### src/rtl/dsi_pkt_pkg.sv
// Shared DSI packet definitions: data types, header ECC and payload CRC constants.
package dsi_pkt_pkg;

  typedef enum logic [2:0] {
    ST_IDLE,
    ST_HDR,
    ST_CHECK,
    ST_PAYLOAD,
    ST_CRC0,
    ST_CRC1
  } state_t;

  localparam logic [5:0] DT_NULL        = 6'h09;
  localparam logic [5:0] DT_BLANK       = 6'h19;
  localparam logic [5:0] DT_GEN_LONG_WR = 6'h29;
  localparam logic [5:0] DT_DCS_LONG_WR = 6'h39;
  localparam logic [5:0] DT_PPS_RGB565  = 6'h0E;
  localparam logic [5:0] DT_PPS_RGB666  = 6'h1E;
  localparam logic [5:0] DT_PPS_RGB666L = 6'h2E;
  localparam logic [5:0] DT_PPS_RGB888  = 6'h3E;

  localparam logic [15:0] CRC_INIT = 16'hFFFF;

  // Per-parity-bit data masks of the 24-bit header Hamming code, P5 leftmost.
  localparam logic [5:0][23:0] ECC_MASK = {
    24'hEFFC00, 24'hDF03F0, 24'hB8E38E, 24'h749A6D, 24'hF2555B, 24'hF12CB7
  };

  typedef logic [23:0][5:0] col_table_t;

  function automatic logic is_long_dt(input logic [5:0] dt);
    case (dt)
      DT_NULL, DT_BLANK, DT_GEN_LONG_WR, DT_DCS_LONG_WR,
      DT_PPS_RGB565, DT_PPS_RGB666, DT_PPS_RGB666L, DT_PPS_RGB888,
      6'h0C, 6'h1C, 6'h2C, 6'h3C, 6'h0D, 6'h1D, 6'h2D, 6'h3D, 6'h1A:
        return 1'b1;
      default:
        return 1'b0;
    endcase
  endfunction

  function automatic logic [5:0] ecc_of(input logic [23:0] d);
    logic [5:0] p;
    for (int unsigned k = 0; k < 6; k++) p[3'(k)] = ^(d & ECC_MASK[3'(k)]);
    return p;
  endfunction

  // Syndrome produced by a single flipped data bit i is simply the ECC of that one-hot word.
  function automatic col_table_t ecc_col_table();
    col_table_t t;
    for (int unsigned i = 0; i < 24; i++) t[5'(i)] = ecc_of(24'd1 << i);
    return t;
  endfunction

  localparam col_table_t ECC_COL = ecc_col_table();

endpackage

### src/rtl/ecc_calc.sv
// Combinational 6-bit Hamming ECC over a 24-bit DSI packet header.
module ecc_calc
  import dsi_pkt_pkg::*;
(
  input  logic [23:0] data,
  output logic [5:0]  ecc
);

  assign ecc = ecc_of(data);

endmodule

### config.mk
export PLATFORM = ihp-sg13g2
export DESIGN_NAME = ecc_calc
export DESIGN_NICKNAME = d
export VERILOG_FILES = /design/src/rtl/dsi_pkt_pkg.sv /design/src/rtl/ecc_calc.sv
export SDC_FILE = /design/constraint.sdc
export NUM_CORES = 1
export LEC_CHECK = 0
export BUFFER_PORTS_ARGS = -buffer_cell sg13g2_buf_2
export CORE_AREA = 18 18 81 84
export DETAILED_ROUTE_END_ITERATION = 16
export DIE_AREA = 0 0 99 102
export GPL_TIMING_DRIVEN = 1
export SLEW_MARGIN = 10
export SYNTH_ARGS = -nofsm -noshare
export SYNTH_HDL_FRONTEND = slang
export SYNTH_SLANG_ARGS = --single-unit
### constraint.sdc
create_clock -name vclk -period 0.8
set_input_delay 0.08 -clock vclk [all_inputs]
set_output_delay 0.08 -clock vclk [all_outputs]
set_load 0.005 [all_outputs]
==> summary.md, run 1 <==
| Metric | Value |
|---|---|
| Multi-input gate area | `711 sq um` |
| First DRT Iteration DRCs | `10` |
| Most numerous cell in the Yosys netlist | `xnor2_1` |
| Vias per cell | `4.31` |
| Non-Filler Instances | `88` |
| Die Y | `102 microns` |
| Ports | `30` |
| CP Class | `in2out` |
| FFs & Latches | `0` |
| FF+latch area | `0 sq um` |
| Leading area contributor after synthesis | `xnor2_1` |
| Synth top area share | `79.6%` |
| Pwr Total | `0.639 mW` |
| Core Util, Final | `35.2%` |
| Core area | `4010 sq um` |
| Top post-synthesis cells by area | `xnor2_1, xor2_1` |
| Failing checks | `setup timing` |
| # setup viols final | `6` |
| Seq pwr | `0 mW` |
| Static Leakage | `177 nW` |
| Area growth syn-to-layout | `98.7%` |
| P_comb | `0.638 mW` |
| Initial core utilization | `17.7%` |
| WL Metal3 | `935 microns` |
| Synth Area per Inst | `14.5 sq um` |
| Final worst slack | `-79.3 ps` |
| Max cap viols | `0` |
| WL Metal4 | `0 microns` |
| GRT overflow | `0` |
| Outcome | `finished, violations left` |
| Sequential-to-total area share from yosys stat | `0%` |
| Hold slack | `557 ps` |
| Final Cell Area | `1410 sq um` |
| Hold_sp | `data[3]` |
| Hold Crit Class | `in2out` |
| Fin crit share | `110%` |
| Final hold vios | `0` |
| RSZ-0062 raised after global routing | `yes` |
| Remaining routing DRC violations | `0` |
| Sw frac | `37.5%` |
| Internal power | `0.399 mW` |
| Cell row count | `17` |
| Initial antenna violation count | `0` |
| First-pass DRT Iterations | `4` |
| Final critical-path required period | `879 ps` |
| Least-Margin Pin Slew | `151 ps` |
| Post-Syn Area | `711 sq um` |
| WL per Instance | `22.5 microns` |
| Layout fillers | `271` |
| Uppermost layer routed | `Metal3` |
| Dpl ws | `-79.8 ps` |
| Power Dens Cells | `452 nW/um^2` |
| Max Slew Vio Count | `0` |
| Dominant power group | `combinational cells` |
| NetSw | `0.239 mW` |
| Largest net degree at the start of global routing | `3` |
| Synth Warn # | `0` |
| Post-synth top cells | `xnor2_1, xor2_1` |
| Placer congestion estimate | `0.501` |
| Vias | `379` |
| Area after DPL | `1030 sq um` |
| Ant diodes | `0` |
| N_taps | `0` |
| Hold-fix buffers, CTS | `0` |
| Metal2 WL | `1050 microns` |
| Tot GR Track Use | `2.77%` |
| Post-layout net count | `114` |
| Port Buffers | `30` |
| Logic pwr share | `100.0%` |
| CP startpoint | `data[1]` |
| Layout cell share with drive strength beyond 1 | `35.2%` |
| Register share of total power | `0%` |
| Worst Path Required | `720 ps` |
| Synthesized instance count | `49` |
| Die area | `10100 sq um` |
| CP Max Fanout | `2` |
| VDD IR max | `4.99 mV` |
| Max-fanout violation count | `0` |
| WP data arrival | `800 ps` |
| Critical Path Start Type | `input pin` |
| First-pass GRT wire length | `3120 microns` |
| Die width | `99 microns` |
| Detailed-placement wirelength estimate | `1750 microns` |
| Final setup TNS | `-232 ps` |
| Vias in the first global route | `478` |
| ANT nets after route | `0` |
| Rel. slew slack | `94.0%` |
| CLK BUF | `0` |
| Placed cell count | `85` |
| Post-Route WL | `1980 microns` |
| Syn nets | `73` |
| CP Capture Type | `output port` |
| Max frequency | `1140 MHz` |
| Distinct cells, synth | `2` |
[path summary, 6_finish.rpt]
kind	cells past startpoint	to
min	6	ecc[1]
max	7	ecc[0]
[logic make-up after synthesis]
kind of cell,share of synthesized area (%)
XOR/XNOR,100
[placed cells by master (no fill, tap or decap), drive strengths merged]
cell type and instances:
buf 39, xnor2 39, xor2 10
[layout make-up]
cell class | instances | area share [%]
timing repair buffer | 39 | 49.7
multi-input combinational | 49 | 50.3
[routing by layer]
metal,vias up,track usage [%]
Metal1,227,-
Metal2,152,6.54
Metal3,0,4.72
Metal4,0,0
Metal5,-,0
[critical path, stage by stage]
cell,delay [ps]
buf_16,60
xnor2_1,120
buf_1,110
xnor2_1,100
xnor2_1,120
xnor2_1,120
buf_2,100
[power by group through the flow]
stage,combinational (mW),sequential [mW],clock (mW)
3_3_place_gp,0.560,0,0
4_1_cts,0.625,0,0
3_5_place_dp,0.565,0,0
2_1_floorplan,0.313,0,0
5_1_grt,0.714,0,0
[what timing repair did]
action,4_1_cts,5_1_grt
setup buffers,2,1
gates resized for setup,14,7
endpoints found under the hold margin,0,0
gates cloned,0,0
setup endpoints to repair,6,6
pin swaps,22,8
Note: power is estimated with default switching activity, not from simulation.
==> run 2: changes to the inputs <==
Settings changed: CELL_PAD_IN_SITES_DETAIL_PLACEMENT set to 1, CELL_PAD_IN_SITES_GLOBAL_PLACEMENT set to 2, PLACE_DENSITY_LB_ADDON set to 0.1.
==> run 2 against run 1 <==
Against the previous run:
- the flow still finishes with violations (setup timing)
- total power rose by 0.15%
- combinational power barely moved
- fmax rose by 2.1%
- critical path type unchanged
==> summary.md, run 2 (same netlist as run 1, synthesis figures left out) <==
| Metric | Value |
|---|---|
| Outcome | `finished, violations left` |
| Failing checks | `setup timing` |
| Final hold vios | `0 (unchanged)` |
| Max frequency | `1160 MHz (+2.1%)` |
| Crit path depth | `7 (unchanged)` |
| RSZ-0062 raised after global routing | `yes` |
| Critical Path Start Type | `input pin` |
| Crit-path max cell delay | `120 ps (about the same)` |
| P_comb | `0.639 mW (about the same)` |
| Area growth syn-to-layout | `105%` |
| Final worst slack | `-60.9 ps (+18.4 ps)` |
| Least-Margin Pin Slew | `151 ps (+0.255 ps)` |
| Post-layout net count | `117 (+2.6%)` |
| CLK BUF | `0 (unchanged)` |
| Internal power | `0.407 mW (+2.0%)` |
| Largest net degree at the start of global routing | `3 (unchanged)` |
| CP Class | `in2out` |
| Die Y | `102 microns (unchanged)` |
| Register share of total power | `0% (unchanged)` |
| Hold-fix buffers, CTS | `0 (unchanged)` |
| Max cap viols | `0 (unchanged)` |
| Ant diodes | `0 (unchanged)` |
| Crit path max-delay family | `XOR/XNOR gates` |
| WL per Instance | `21.4 microns (-5.1%)` |
| Tot GR Track Use | `2.65% (-0.13 points)` |
| Initial antenna violation count | `0 (unchanged)` |
| Metal2 WL | `1110 microns (+5.5%)` |
| Core area | `4010 sq um (unchanged)` |
| Post-Route WL | `1950 microns (-1.9%)` |
| # setup viols final | `6 (unchanged)` |
| WL Metal4 | `0 microns (unchanged)` |
| Vias | `371 (-2.1%)` |
| Max-fanout violation count | `0 (unchanged)` |
| Dpl ws | `-108 ps (-28.1 ps)` |
| GRT overflow | `0 (unchanged)` |
| ANT nets after route | `0 (unchanged)` |
| Detailed-placement wirelength estimate | `1780 microns (+1.6%)` |
| CP startpoint | `data[0]` |
| Static Leakage | `169 nW (-4.5%)` |
| Sw frac | `36.4% (-1.1 points)` |
| First DRT Iteration DRCs | `6 (-4)` |
| Final critical-path required period | `861 ps (-18.4 ps)` |
| Multi-input gate area | `711 sq um (unchanged)` |
| FFs & Latches | `0 (unchanged)` |
| NetSw | `0.233 mW (-2.9%)` |
| VDD IR max | `2.96 mV (-41%)` |
| Max Slew Vio Count | `0 (unchanged)` |
| Core Util, Final | `36.4% (+1.2 points)` |
| Worst Setup EP | `ecc[1]` |
| FF+latch area | `0 sq um (unchanged)` |
| Cell row count | `17 (unchanged)` |
| Commonest non-fill, non-tap cell in the layout | `xnor2_1` |
| First-pass GRT wire length | `3000 microns (-4.1%)` |
| Rel. slew slack | `94.0% (about the same)` |
| Slowest-stage cell, CP | `xor2_1` |
| Crit path cell chain | `buf_2 -> xnor2_1 -> buf_2 -> xor2_1 -> xnor2_1 -> xor2_1 -> buf_2` |
| Die area | `10100 sq um (unchanged)` |
| Die width | `99 microns (unchanged)` |
| CP Capture Type | `output port` |
| Logic pwr share | `100.0% (about the same)` |
| CP Max Fanout | `2 (unchanged)` |
| Commonest non-fill, non-tap cells in the layout | `xnor2_1, buf_2, xor2_1` |
| Vias in the first global route | `476 (-0.42%)` |
| WP data arrival | `780 ps (-20 ps)` |
| Layout fillers | `293 (+8.1%)` |
| Hold Crit Class | `in2out` |
| CP bufs+invs | `3 (unchanged)` |
| Layout cell share with drive strength beyond 1 | `36.3% (+1.0 points)` |
| WL Metal3 | `841 microns (-10%)` |
| Remaining routing DRC violations | `0 (unchanged)` |
| Ports | `30 (unchanged)` |
| Seq pwr | `0 mW` |
| Worst Path Required | `720 ps (about the same)` |
| Dominant power group | `combinational cells` |
| Initial core utilization | `17.7% (unchanged)` |
| First-pass DRT Iterations | `2 (-2)` |
| Fin crit share | `108% (-2.3 points)` |
| N_taps | `0 (unchanged)` |
| Vias per cell | `4.08 (-5.3%)` |
| Placer congestion estimate | `0.467 (-6.8%)` |
| Power Dens Cells | `438 nW/um^2 (-3.1%)` |
| Port Buffers | `30 (unchanged)` |
| Crit-path most repeated cell | `buf_2` |
==> run 2: changes by cell type in the layout (fill, tap and decap cells not counted) <==
cell | before | now
buf_1 | 8 | 9
buf_8 | 5 | 4
buf_16 | 8 | 9
buf_2 | 18 | 20
==> run 2: power by group through the flow <==
stage	sequential, mW	combinational, mW	clock [mW]
global route	0	0.713	0
detailed placement	0	0.569	0
floorplan	0	0.313	0
CTS	0	0.647	0
global placement	0	0.570	0
==> run 2: area by class of cell <==
type	count	area share, %
timing repair buffer	42	51.3
multi-input combinational	49	48.7
==> run 2: metal layers <==
metal | share of wire [%] | track usage, % | vias to the layer above
Metal1 | - | - | 232
Metal2 | 57 | 6.58 | 139
Metal3 | 43 | 4.24 | 0
Metal4 | 0 | 0 | 0
Metal5 | 0 | 0 | -
==> run 2: worst min path at each step <==
stage               startpoint      to  cells after the start
floorplan              data[9]  ecc[4]                      3
global placement      data[16]  ecc[0]                      6
detailed placement    data[11]  ecc[2]                      6
CTS                   data[11]  ecc[2]                      6
global route           data[9]  ecc[4]                      6
finish                 data[3]  ecc[1]                      6
==> run 2: through the flow <==
step / TNS (ps) / hold slack (ps) / area (sq um) / power (mW) / std cells
CTS: -379 / 590 / 1370 / 0.647 / 90
global placement: -508 / 595 / 1050 / 0.570 / 88
finish: -221 / 562 / 1460 / 0.639 / 91
global route: -771 / 617 / 1460 / 0.713 / 91
detailed placement: -516 / 593 / 1050 / 0.569 / 88
floorplan: 0 / 346 / 711 / 0.313 / 49
==> run 2: worst min-delay path, delay by kind of cell <==
kind / cells / cell delay, ps
XOR/XNOR: 4 / 280
buffers and inverters: 2 / 120
==> run 2: what timing repair did <==
action	in CTS	in global routing
endpoints found under the setup margin	6	6
setup buffers	2	1
resized for setup	19	4
pin swaps	26	7
